**src/rtl/dma_tx.sv**
```systemverilog
`timescale 1ns/1ps
// DMA transmit engine: takes the bus, reads NUM_BYTES from RAM at BASE_ADDR and streams them to the UART.
// Start-to-first-TX_Valid is 4 cycles; holds the bus and TX_Valid while TX_Ready is low (no byte dropped).
module dma_tx #(
  parameter int            AW        = 8,
  parameter int            DW        = 8,
  parameter logic [AW-1:0] BASE_ADDR = 8'h04,
  parameter int            NUM_BYTES = 2
) (
  input  logic          Clk,
  input  logic          Rst_n,
  input  logic          Enable,
  input  logic          TX_Start,
  input  logic          Bus_grant,
  input  logic [DW-1:0] Databus,
  output logic [AW-1:0] Address,
  output logic          Cs,
  output logic          Bus_req,
  output logic [DW-1:0] TX_Data,
  output logic          TX_Valid,
  input  logic          TX_Ready,
  output logic          Dma_Tx_Ready
);

  if (NUM_BYTES < 1 || NUM_BYTES > 255) begin : g_bad_num_bytes
    $error("dma_tx: NUM_BYTES must be in 1..255");
  end

  typedef enum logic [2:0] {
    S_IDLE,
    S_REQ,
    S_READ,
    S_LATCH,
    S_SEND
  } state_t;

  localparam logic [7:0] LAST_IDX = 8'(NUM_BYTES - 1);

  state_t        r_state;
  state_t        w_next;
  logic [7:0]    r_idx;
  logic [7:0]    w_idx_next;
  logic [DW-1:0] r_tx_data;

  always_ff @(posedge Clk or negedge Rst_n) begin
    if (!Rst_n) begin
      r_state   <= S_IDLE;
      r_idx     <= '0;
      r_tx_data <= '0;
    end else begin
      r_state <= w_next;
      r_idx   <= w_idx_next;
      // RAM data is valid the cycle after Cs, which is exactly the LATCH cycle
      if (r_state == S_LATCH) begin
        r_tx_data <= Databus;
      end
    end
  end

  always_comb begin
    w_next     = r_state;
    w_idx_next = r_idx;
    case (r_state)
      S_IDLE: begin
        if (TX_Start && Enable) begin
          w_next     = S_REQ;
          w_idx_next = '0;
        end
      end
      S_REQ: begin
        if (Bus_grant) w_next = S_READ;
      end
      S_READ: begin
        if (Bus_grant) w_next = S_LATCH;
      end
      S_LATCH: begin
        w_next = S_SEND;
      end
      S_SEND: begin
        if (TX_Ready) begin
          if (r_idx == LAST_IDX) begin
            w_next = S_IDLE;
          end else begin
            w_next     = S_READ;
            w_idx_next = r_idx + 8'd1;
          end
        end
      end
      default: w_next = S_IDLE;
    endcase
  end

  // Cs follows the grant directly so a lost grant never issues a read
  always_comb begin
    Address = '0;
    Cs      = 1'b0;
    if (r_state == S_READ) begin
      Address = BASE_ADDR + AW'(r_idx);
      Cs      = Bus_grant;
    end
  end

  assign Bus_req      = (r_state != S_IDLE);
  assign TX_Valid     = (r_state == S_SEND);
  assign Dma_Tx_Ready = (r_state == S_IDLE);
  assign TX_Data      = r_tx_data;

endmodule
```
**config.mk**
```make
export PLATFORM = asap7
export DESIGN_NAME = dma_tx
export DESIGN_NICKNAME = d
export VERILOG_FILES = /design/src/rtl/dma_tx.sv
export SDC_FILE = /design/constraint.sdc
export NUM_CORES = 1
export LEC_CHECK = 0
export ABC_AREA = 1
export BUFFER_PORTS_ARGS = -buffer_cell BUFx2_ASAP7_75t_R
export CAP_MARGIN = 20
export CORE_UTILIZATION = 30
export CORNER = TC
export DETAILED_ROUTE_END_ITERATION = 8
export PLACE_DENSITY_LB_ADDON = 0.2
export RECOVER_POWER = 25
export SYNTH_ARGS = -nofsm -noshare
export SYNTH_HDL_FRONTEND = slang
export SYNTH_SLANG_ARGS = --single-unit
export TNS_END_PERCENT = 100
```
**constraint.sdc**
```tcl
# times in ps, capacitances in fF
create_clock -name Clk -period 375 [get_ports Clk]
set_input_delay 56.25 -clock Clk [delete_from_list [all_inputs] [get_ports Clk]]
set_output_delay 56.25 -clock Clk [all_outputs]
set_load 2 [all_outputs]
```
# After elaboration in Yosys (flattened, before gate mapping)
# Cells that the tools add are included.
[word_totals] regBits=19 latch_bits=0 ramBits=0 rom_bits=0 input_bits=14 output_inout_bits=20 elab_cells=33 memories=0
[classes] n_addsub=2 multipliers=0 n_div=0 n_lt_le_gt_ge=0 n_eq_ne=10 n_shift=0 mux=12 n_bitwise=0 reduce_logical=6
[ops] op="$mux 8" n=4
[ops] op="$pmux 8 s2" n=1
[ops] op="$pmux 3 s5" n=1
[ops] op="$mux 3" n=4
[ops] op="$add 3x8->8 const A" n=1
[ops] op="$add 8x1->8 const B" n=1
[ops] op="$eq 8x1->1 const B" n=1
[ops] op="$reduce_and 4->1" n=2
[ops] op="$eq 3x2->1 const B" n=2
[ops] op="$ne 2x2->1 const B" n=3
[ops] op="$ne 2x1->1 const B" n=2
[ops] op="$eq 3x1->1 const B" n=1
[ops] op="$eq 3x3->1 const B" n=1
[ops] op="$logic_not 3->1" n=1
[ops] op="$reduce_bool 3->1" n=1
[ops] op="$mux 2" n=1
[ops] op="$reduce_bool 2->1" n=1
[ops] op="$logic_and 1x1->1" n=1
[ops] op="$mux 1" n=1

# Logic depth before layout (Yosys ltp)
# Gate-level depths: netlist (run 1).
[logic_depth] depth_word=4 depth_mapped=7 ltp_nobuf=7

# Least setup slack after synthesis (run 1)
# No wires, ideal clock.
[synth_path] path_kind="register to output" startpoint="register r_idx[2]" endpoint="output port Address[6]" arrival_ps=204.5 required_ps=318.8 setup_slack_ps=114.2 stages_incl_launch_ff=6 path_buffers=0 path_cell_list="DFFASRHQNx1 NOR2x1 NAND2x1 NOR2x1 INVx1 AND3x1"
[synth_between] elab_chain_len=2
[synth_rtl] item="start, declared" line="41" text="logic [7:0] r_idx;"
[synth_rtl] item="start signal, assigned" line="52" text="r_idx <= w_idx_next;"
[synth_rtl] item="$add 3x8->8" line="98" text="Address = BASE_ADDR + AW'(r_idx);"
[synth_rtl] item="$mux 8" line="97" text="if (r_state == S_READ) begin"
[synth_rtl] item="end, declared" line="16" text="output logic [AW-1:0] Address,"
# No other way between the ends.

# Worst setup path after layout (run 1)
[layout_path] startpoint="register r_state[2]" endpoint="output port Address[7]"
[layout_between] elab_chain_len=2
[layout_rtl] item="start, declared" line="39" text="state_t r_state;"
[layout_rtl] item="start signal, assigned" line="51" text="r_state <= w_next;"
[layout_rtl] item="$eq 3x2->1" line="97"
[layout_rtl] item="$mux 8" line="97"
# No other way between the ends.

==> flow_summary.json, run 1 <==
{
  "status": "finished clean",
  "synth.top_cell.area_share": 0.376,
  "swShare": 0.473,
  "startpoint_type": "register",
  "post-synth-top-count-cell": "INVx1",
  "slew_viol_final": 0,
  "hold_path_class": "primary input to asynchronous set/reset pin",
  "place_congestion": 0.548,
  "routed_wl_um": 341,
  "slowest_delay_ps": 95,
  "timing.fmax_mhz": 2880,
  "grt_pass1_wl_um": 574,
  "utilization": 0.387,
  "die_h_um": 9.99,
  "synth_seq_cells": 19,
  "timing.rr.start": "r_state[0]$_DFFE_PN0P_",
  "place_inst": 256,
  "switchingPower_mw": 0.144,
  "grt_pass1_vias": 1341,
  "path_max_fanout": 11,
  "drt_iter0_drc": 7,
  "p_leak_nw": 16.7,
  "via_per_inst": 5.25,
  "crit_slowest_cell": "DFFASRHQNx1",
  "core_area_um2": 62.2,
  "wl_per_cell_um": 1.31,
  "die_w_um": 9.99,
  "ys_types": 20,
  "cts.sinks": 19,
  "ir_worst_vdd_mv": 2.52,
  "r2r_cells": 5,
  "fin_cells": 260,
  "ys.flop_type": "DFFASRHQNx1",
  "row_count": 29,
  "drive_above_1_share": 0.257,
  "cts_root_buf": "BUFx2",
  "pwr-share-clk": 0.128,
  "clock_skew_ps": 3.75,
  "start_util": 0.308,
  "ctsHtreeMaxLevel": 1,
  "dp_hpwl_um": 284,
  "relSlewSlack": 0.551,
  "grt_usage": 0.0450,
  "cp.buffers_inverters": 1,
  "yosysWarnings": 1,
  "crit_family": "flip-flops",
  "ys_top_cells_by_area": "DFFASRHQNx1 (38%), OAI21x1 (12%), NOR2x1 (8.2%)",
  "cts.clk_slew.worst_paths_ps": 35,
  "cts_inserted_buffers": 3,
  "placed_cell_area_um2": 23.6,
  "dieArea_um2": 99.8,
  "drv_cap": 0,
  "synth_top_area_cell": "DFFASRHQNx1",
  "rsz0062_at_grt": "no",
  "avgSynthCellArea_um2": 0.126,
  "internal-power_mw": 0.161,
  "async_flop_share": 1.00,
  "post-place-ws_ps": 83.7,
  "io_buffers": 33,
  "antennaDiodeCount": 0,
  "critPathLaunch": "r_state[2]$_DFFE_PN0P_",
  "fin_setup_tns_ps": 0,
  "rr_endpoint": "r_idx[1]$_DFFE_PN0P_",
  "cp_common_cell": "OA21x2",
  "worstSetupPathType": "register to output port",
  "fin_crit_sh": 0.925,
  "ys_seq_area_frac": 0.376,
  "yosys-top-cells-count": "INVx1 (28), OAI21x1 (20), DFFASRHQNx1 (19)",
  "synth_area_um2": 19.2,
  "stdcell_area_um2": 24.1,
  "postCtsHoldBufs": 0,
  "first_pass_iters": 2,
  "area_growth_pct": 25.6,
  "hold_viol_final": 0,
  "power.density_mw_per_mm2": 12700,
  "cts_tree": "done",
  "worstSetupEndpointType": "output port",
  "post_cts_resized": 0,
  "rrSetupSlack_ps": 98,
  "via_count": 1366,
  "critPathRequiredTime_ps": 319,
  "ant_nets": 0,
  "nNetsFinal": 217,
  "clock_latency_ps": 46,
  "combinationalPowerShare": 0.555,
  "finalSetupViolations": 0,
  "overflow": 0,
  "worst_slew_pin_slew_ps": 144,
  "num_io_pins": 34,
  "cts.path.max_buffers": 2,
  "path_cells": "NAND2x2 -> NOR2x1 -> OA21x2 -> OA21x2 -> BUFx2",
  "layout_setup_ws_ps": 28.3,
  "syn-instance-count": 152,
  "seq_power_share": 0.317,
  "drc": 0,
  "arrival_ps": 290,
  "cts_setup_buffers": 0,
  "period_needed_ps": 347,
  "grt_start_max_net_pins": 20
}
==> layer usage <==
metal | GRT usage | share of wire | vias to the layer above | wire length, um
M7 | 0 | 0 | - | 0
M6 | 0 | 0 | 0 | 0
M5 | 0.0163 | 0.041 | 0 | 14
M2 | 0.0956 | 0.41 | 734 | 140
M1 | - | - | 555 | -
M3 | 0.0886 | 0.47 | 57 | 160
M4 | 0.0185 | 0.076 | 20 | 26
==> layout make-up <==
| class | count | area (um^2) |
|---|---|---|
| flip-flops and latches | 19 | 7.20 |
| multi-input cells | 98 | 10.2 |
| well taps | 58 | 1.69 |
| repair buffers | 33 | 2.41 |
| inverters | 29 | 1.31 |
| clock buffers | 4 | 0.423 |
| fillers | 343 | 38.1 |
| tie cells | 19 | 0.831 |
==> metrics by stage <==
step / hold WS [ps] / power, mW
2_1_floorplan: 35.1 / 0.238
3_3_place_gp: 71.6 / 0.270
3_5_place_dp: 71.6 / 0.270
4_1_cts: 13.4 / 0.308
5_1_grt: 12.2 / 0.320
6_report: 12.2 / 0.305
==> worst reg2reg max path: cells and delay by family (launching register included) <==
kind | cells | stage delay (ps)
and+or+nand+nor | 3 | 102
DFF | 1 | 79
AOI/OAI and AO/OA | 2 | 78
==> power by group through the flow <==
stage	logic, mW	registers (mW)	clock network, mW
4_1_cts	0.172	0.0968	0.0395
5_1_grt	0.180	0.0984	0.0414
3_3_place_gp	0.171	0.0985	0
2_1_floorplan	0.144	0.0937	0
6_report	0.169	0.0967	0.0390
3_5_place_dp	0.172	0.0980	0
==> registers in the layout (all words and copies together), names as in the netlist <==
name     cells
TX_Data      8
r_idx        8
r_state      3
==> placed cells by master (no fill, tap or decap) <==
cell,netlist,final
AOI22x1,1,1
NAND3x1,4,4
AOI21x1,4,4
NOR2x1,18,18
BUFx2,4,36
OA21x2,2,2
AND3x1,7,7
NOR3x1,2,2
DFFASRHQNx1,19,19
INVx4,1,1
NAND2x1,15,15
XOR2x2,3,3
INVx1,28,28
TIEHIx1,1,19
NAND2x2,1,1
BUFx10,0,1
NOR2x2,2,2
AND2x2,6,6
OAI21x1,20,20
AO21x1,13,13
==> worst max path at each step <==
stage               cells past startpoint    endpoint
finish                                  5  Address[7]
global route                            5  Address[7]
CTS                                     5  Address[7]
global placement                        5  Address[7]
detailed placement                      5  Address[7]
floorplan                               5  Address[6]
==> logic make-up after synthesis <==
kind of cell / count (synthesis) / share of synthesized area
AND/OR/NAND/NOR: 55 / 0.283
AO/OA/AOI/OAI: 40 / 0.224
buffers and inverters: 34 / 0.0898
flip-flops: 19 / 0.376
XOR/XNOR: 3 / 0.0251
other: 1 / 0.00228
Note: power is estimated with default switching activity, not from simulation.
==> run 2, diff against run 1 <==
--- a/config.mk
+++ b/config.mk
@@ -6,5 +6,4 @@
 export NUM_CORES = 1
 export LEC_CHECK = 0
-export ABC_AREA = 1
 export BUFFER_PORTS_ARGS = -buffer_cell BUFx2_ASAP7_75t_R
 export CAP_MARGIN = 20
@@ -12,4 +11,5 @@
 export CORNER = TC
 export DETAILED_ROUTE_END_ITERATION = 8
+export MAX_ROUTING_LAYER = M5
 export PLACE_DENSITY_LB_ADDON = 0.2
 export RECOVER_POWER = 25
==> constraint.sdc (replaced) <==
# times in ps, capacitances in fF
create_clock -name Clk -period 375 [get_ports Clk]
set_input_delay 75 -clock Clk [delete_from_list [all_inputs] [get_ports Clk]]
set_output_delay 75 -clock Clk [all_outputs]
set_load 2 [all_outputs]
==> flow_summary.json, run 2 <==
{
  "synth_seq_cells": 19,
  "path_cells": "OR4x1 -> OR2x2 -> XNOR2x2 -> AND2x2 -> BUFx2",
  "synth_top_area_cell": "DFFASRHQNx1",
  "async_flop_share": 1.00,
  "clock_latency_ps": 46,
  "crit_family": "simple AND/OR/NAND/NOR gates",
  "grt_usage": 0.0629,
  "synth.top_cell.area_share": 0.435,
  "combinationalPowerShare": 0.503,
  "ys_seq_area_frac": 0.435,
  "drive_above_1_share": 0.333,
  "ys_types": 27,
  "area_growth_pct": 29.2,
  "wl_per_cell_um": 1.42,
  "power.density_mw_per_mm2": 12400,
  "ir_worst_vdd_mv": 2.06,
  "yosys-top-cells-count": "INVx1 (22), AO21x1 (20), DFFASRHQNx1 (19)",
  "fin_setup_tns_ps": 0,
  "grt_start_max_net_pins": 20,
  "cts_setup_buffers": 0,
  "internal-power_mw": 0.156,
  "drv_cap": 0,
  "via_count": 1257,
  "slowest_delay_ps": 87,
  "hold_viol_final": 0,
  "arrival_ps": 289,
  "most-common-layout-cells": "BUFx2 (36), INVx1 (22), AO21x1 (20)",
  "postCtsHoldBufs": 0,
  "layout_setup_ws_ps": 10.9,
  "nNetsFinal": 192,
  "num_io_pins": 34,
  "fin_crit_sh": 0.971,
  "post-place-ws_ps": 68.1,
  "critPathRequiredTime_ps": 300,
  "path_max_fanout": 7,
  "cp.buffers_inverters": 1,
  "ctsHtreeMaxLevel": 1,
  "cts_inserted_buffers": 3,
  "cts.sinks": 19,
  "grt_pass1_wl_um": 546,
  "rr_endpoint": "r_idx[7]$_DFFE_PN0P_",
  "dp_hpwl_um": 252,
  "hold_path_class": "primary input to asynchronous set/reset pin",
  "syn-instance-count": 126,
  "worst_slew_pin_slew_ps": 146,
  "cts.path.max_buffers": 2,
  "die_w_um": 9.43,
  "die_h_um": 9.43,
  "grt_pass1_vias": 1230,
  "nFillCells": 298,
  "rsz0062_at_grt": "no",
  "place_congestion": 0.510,
  "io_buffers": 33,
  "period_needed_ps": 364,
  "dieArea_um2": 88.9,
  "via_per_inst": 5.44,
  "post_cts_resized": 0,
  "ant_nets": 0,
  "ys_top_cells_by_area": "DFFASRHQNx1 (44%), AO21x1 (11%), INVx1 (5.8%)",
  "finalSetupViolations": 0,
  "relSlewSlack": 0.543,
  "synth_area_um2": 16.5,
  "row_count": 27,
  "worstSetupEndpointType": "output port",
  "avgSynthCellArea_um2": 0.131,
  "r2r_cells": 6,
  "drc": 0,
  "swShare": 0.414,
  "core_area_um2": 53.9,
  "timing.rr.start": "r_idx[2]$_DFFE_PN0P_",
  "startpoint_type": "register",
  "pwr-share-clk": 0.147,
  "crit_slowest_cell": "DFFASRHQNx1",
  "cts.clk_slew.worst_paths_ps": 35,
  "drt_iter0_drc": 39,
  "routed_wl_um": 327,
  "overflow": 0,
  "first_pass_iters": 3,
  "switchingPower_mw": 0.110,
  "cts_tree": "done",
  "slew_viol_final": 0,
  "p_leak_nw": 15.2,
  "post-synth-top-count-cell": "INVx1",
  "regArea_um2": 7.20,
  "cts_root_buf": "BUFx2",
  "ys.flop_type": "DFFASRHQNx1",
  "final_common_cell": "BUFx2",
  "timing.fmax_mhz": 2750,
  "seq_power_share": 0.350,
  "worstSetupPathType": "register to output port",
  "multi_input_area_um2": 7.89,
  "rrSetupSlack_ps": 92,
  "yosysWarnings": 1,
  "antennaDiodeCount": 0,
  "status": "finished clean",
  "start_util": 0.307,
  "clock_skew_ps": 3.82
}
run 2: changes by cell type in the layout (fill, tap and decap cells not counted), moves of 3 or more:
cell     delta
INVx1       -6
OR3x1       +3
NOR2x1      -7
AOI21x1     -3
OR2x2       +4
AND4x1      +3
NAND2x1    -11
AO21x1      +7
NAND3x1     -4
OAI21x1    -19
run 2: layer usage:
| layer | routed length, um | track usage |
|---|---|---|
| M7 | 0 | - |
| M6 | 0 | - |
| M5 | 13 | 0.0185 |
| M4 | 23 | 0.0135 |
| M3 | 145 | 0.0849 |
| M2 | 145 | 0.120 |
run 2: kinds of logic (layout without fill, tap and decap cells):
| kind of cell | after synthesis | after routing | synth area share |
|---|---|---|---|
| AO/OA/AOI/OAI | 31 | 31 | 0.194 |
| AND/OR/NAND/NOR | 46 | 46 | 0.263 |
| buffers and inverters | 27 | 60 | 0.0855 |
| XOR/XNOR | 2 | 2 | 0.0194 |
| flip-flops | 19 | 19 | 0.435 |
| other | 1 | 19 | 0.00264 |
run 2: worst reg2reg max path: cells and delay by family, from the launching register on:
family                 cells  stage delay [ps]
AOI/OAI and AO/OA          2               76
buffers and inverters      1               30
DFF                        1               67
and+or+nand+nor            3              108
run 2: through the flow:
step | utilization | hold WS [ps] | cells | total power, mW | area [um^2]
final | 0.396 | 32.1 | 231 | 0.266 | 21.4
after global routing | 0.396 | 33.4 | 231 | 0.278 | 21.4
after CTS | 0.396 | 33.0 | 231 | 0.268 | 21.4
after detailed placement | 0.388 | 77.4 | 227 | 0.230 | 21.0
after global placement | 0.388 | 76.5 | 227 | 0.229 | 21.0
after floorplan | - | 53.8 | 144 | 0.198 | 17.3
run 2: area by class of cell:
class	count	area share
multi-input combinational	79	0.369
clock buffer	4	0.0198
inverter	22	0.0450
tie	19	0.0389
sequential	19	0.337
tap	54	0.0737
timing repair buffer	34	0.117
run 2: worst max-delay path by stage:
stage                     depth (start not counted)            startpoint    endpoint  slack, ps
after floorplan                                   4  r_idx[3]$_DFFE_PN0P_  Address[7]         93
after global placement                            5  r_idx[3]$_DFFE_PN0P_  Address[7]         69
after detailed placement                          5  r_idx[3]$_DFFE_PN0P_  Address[7]         68
after CTS                                         5  r_idx[3]$_DFFE_PN0P_  Address[7]          9
after global routing                              5  r_idx[3]$_DFFE_PN0P_  Address[7]        0.5
final                                             5  r_idx[3]$_DFFE_PN0P_  Address[7]         11
run 2: power by group through the flow:
stage	sequential, mW	clock [mW]	combinational (mW)
finish	0.0932	0.0390	0.134
global route	0.0948	0.0416	0.141
CTS	0.0932	0.0400	0.135
detailed placement	0.0948	0	0.135
global placement	0.0945	0	0.134
floorplan	0.0897	0	0.108
==> run 3, diff against run 2 <==
- BUFFER_PORTS_ARGS: -buffer_cell BUFx2_ASAP7_75t_R -> not set
- DONT_BUFFER_PORTS: not set -> 1
- PLACE_DENSITY: not set -> 0.46
- PLACE_DENSITY_LB_ADDON: 0.2 -> not set
- clock period: 375 -> 340 ps (I/O delays scaled with it)
==> flow_summary.json, run 3 (synthesis results as in run 2) <==
{
  "status": "finished clean",
  "drive_above_1_share": 0.203,
  "overflow": 0,
  "nNetsFinal": 163,
  "hold_viol_final": 0,
  "start_util": 0.307,
  "startpoint_type": "register",
  "arrival_ps": 266,
  "drv_cap": 0,
  "area_growth_pct": 15.9,
  "critPathLaunch": "r_idx[5]$_DFFE_PN0P_",
  "relSlewSlack": 0.537,
  "num_io_pins": 34,
  "cts_inserted_buffers": 3,
  "ir_worst_vdd_mv": 1.87,
  "hold_path_class": "primary input to register",
  "m4WireLength_um": 23,
  "core_area_um2": 53.9,
  "rrSetupSlack_ps": 57,
  "rr_endpoint": "r_idx[7]$_DFFE_PN0P_",
  "clock_skew_ps": 3.71,
  "fin_crit_sh": 0.983,
  "place_inst": 193,
  "wl_m3_um": 151,
  "m2_length_um": 134,
  "worstSetupPathType": "register to output port",
  "io_buffers": 0,
  "finalSetupViolations": 0,
  "slew_viol_final": 0,
  "grt_pass1_wl_um": 519,
  "critPathRequiredTime_ps": 272,
  "dieArea_um2": 88.9,
  "wl_per_cell_um": 1.64,
  "drc": 0,
  "grt_usage": 0.0611,
  "worstSetupEndpointType": "output port",
  "drt_iter0_drc": 27,
  "ctsHtreeMaxLevel": 1,
  "rsz0062_at_grt": "no",
  "ant_nets": 0,
  "timing.rr.start": "r_idx[3]$_DFFE_PN0P_",
  "first_pass_iters": 3,
  "row_count": 27,
  "whs_ps": 19.4,
  "clock_latency_ps": 46,
  "via_per_inst": 5.98,
  "cts.sinks": 19,
  "cts.clk_slew.worst_paths_ps": 34,
  "post_cts_resized": 0,
  "grt_start_max_net_pins": 20,
  "routed_wl_um": 331,
  "fin_cells": 202,
  "die_w_um": 9.43,
  "worst_slew_pin_slew_ps": 148,
  "critPathCapture": "Address[7]",
  "p_leak_nw": 12.5,
  "fin_setup_tns_ps": 0,
  "fin_total_pwr_mw": 0.263,
  "final_common_cell": "INVx1",
  "r2r_cells": 6,
  "path_max_fanout": 5,
  "cts.path.max_buffers": 2,
  "place_congestion": 0.517,
  "timing.fmax_mhz": 2990,
  "antennaDiodeCount": 0,
  "cts_root_buf": "BUFx2",
  "via_count": 1208,
  "dp_hpwl_um": 238,
  "most-common-layout-cells": "INVx1 (22), AO21x1 (20), DFFASRHQNx1 (19), TIEHIx1 (19), NOR2x1 (11)",
  "placed_cell_area_um2": 18.5,
  "cts_tree": "done",
  "die_h_um": 9.43,
  "period_needed_ps": 334,
  "stdcell_area_um2": 19.2,
  "power.density_mw_per_mm2": 13700,
  "grt_pass1_vias": 1088
}
-- run 3: cell count changes in the layout (fill, tap and decap cells not counted) --
cell	change
BUFx3	+3
BUFx2	-31
BUFx10	-1
-- run 3: how the worst min path moves through the flow --
stage	start	endpoint	slack, ps	depth (start not counted)
final	Databus[6]	TX_Data[6]$_DFFE_PN0P_	19	1
after global routing	Databus[1]	TX_Data[1]$_DFFE_PN0P_	16	1
after CTS	Databus[1]	TX_Data[1]$_DFFE_PN0P_	18	1
after detailed placement	Rst_n	TX_Data[1]$_DFFE_PN0P_	47	0
after global placement	Rst_n	TX_Data[1]$_DFFE_PN0P_	47	0
after floorplan	Rst_n	TX_Data[0]$_DFFE_PN0P_	47	0
-- run 3: stage by stage --
step	worst slack, ps	util
2_1_floorplan	64.8	-
3_3_place_gp	51.0	0.342
3_5_place_dp	50.4	0.342
4_1_cts	2.37	0.352
5_1_grt	0.995	0.356
6_report	5.92	0.356
-- run 3: cell type report --
class                      instances  area, um^2
timing repair buffer               5       0.423
multi-input combinational         79        7.89
sequential                        19        7.20
inverter                          22       0.962
tap                               54        1.57
clock buffer                       4       0.292
fill                             297        34.8
tie                               19       0.831
-- run 3: metal layers --
| layer | share of wire | GRT usage |
|---|---|---|
| M7 | 0 | - |
| M6 | 0 | - |
| M5 | 0.063 | 0.0263 |
| M4 | 0.069 | 0.0144 |
| M3 | 0.46 | 0.0859 |
| M2 | 0.40 | 0.104 |
-- run 3: worst max-delay path: stages (launching register included) --
cell	delay, ps
DFFASRHQNx1	82
OR4x1	55
OR2x2	30
XNOR2x2	29
AND2x2	23
-- run 3: power breakdown --
group          internal, mW  total [mW]  switching (mW)
clock network        0.0120      0.0326          0.0206
logic                0.0548       0.130          0.0750
registers            0.0805       0.101          0.0205
total                 0.147       0.263           0.116
-- run 3: timing repair --
| item | in CTS | in global routing |
|---|---|---|
| setup buffers | 2 | 2 |
| endpoints found under the setup margin | 1 | 1 |
| hold endpoints to repair | 19 | 0 |
| hold buffers | 1 | 0 |
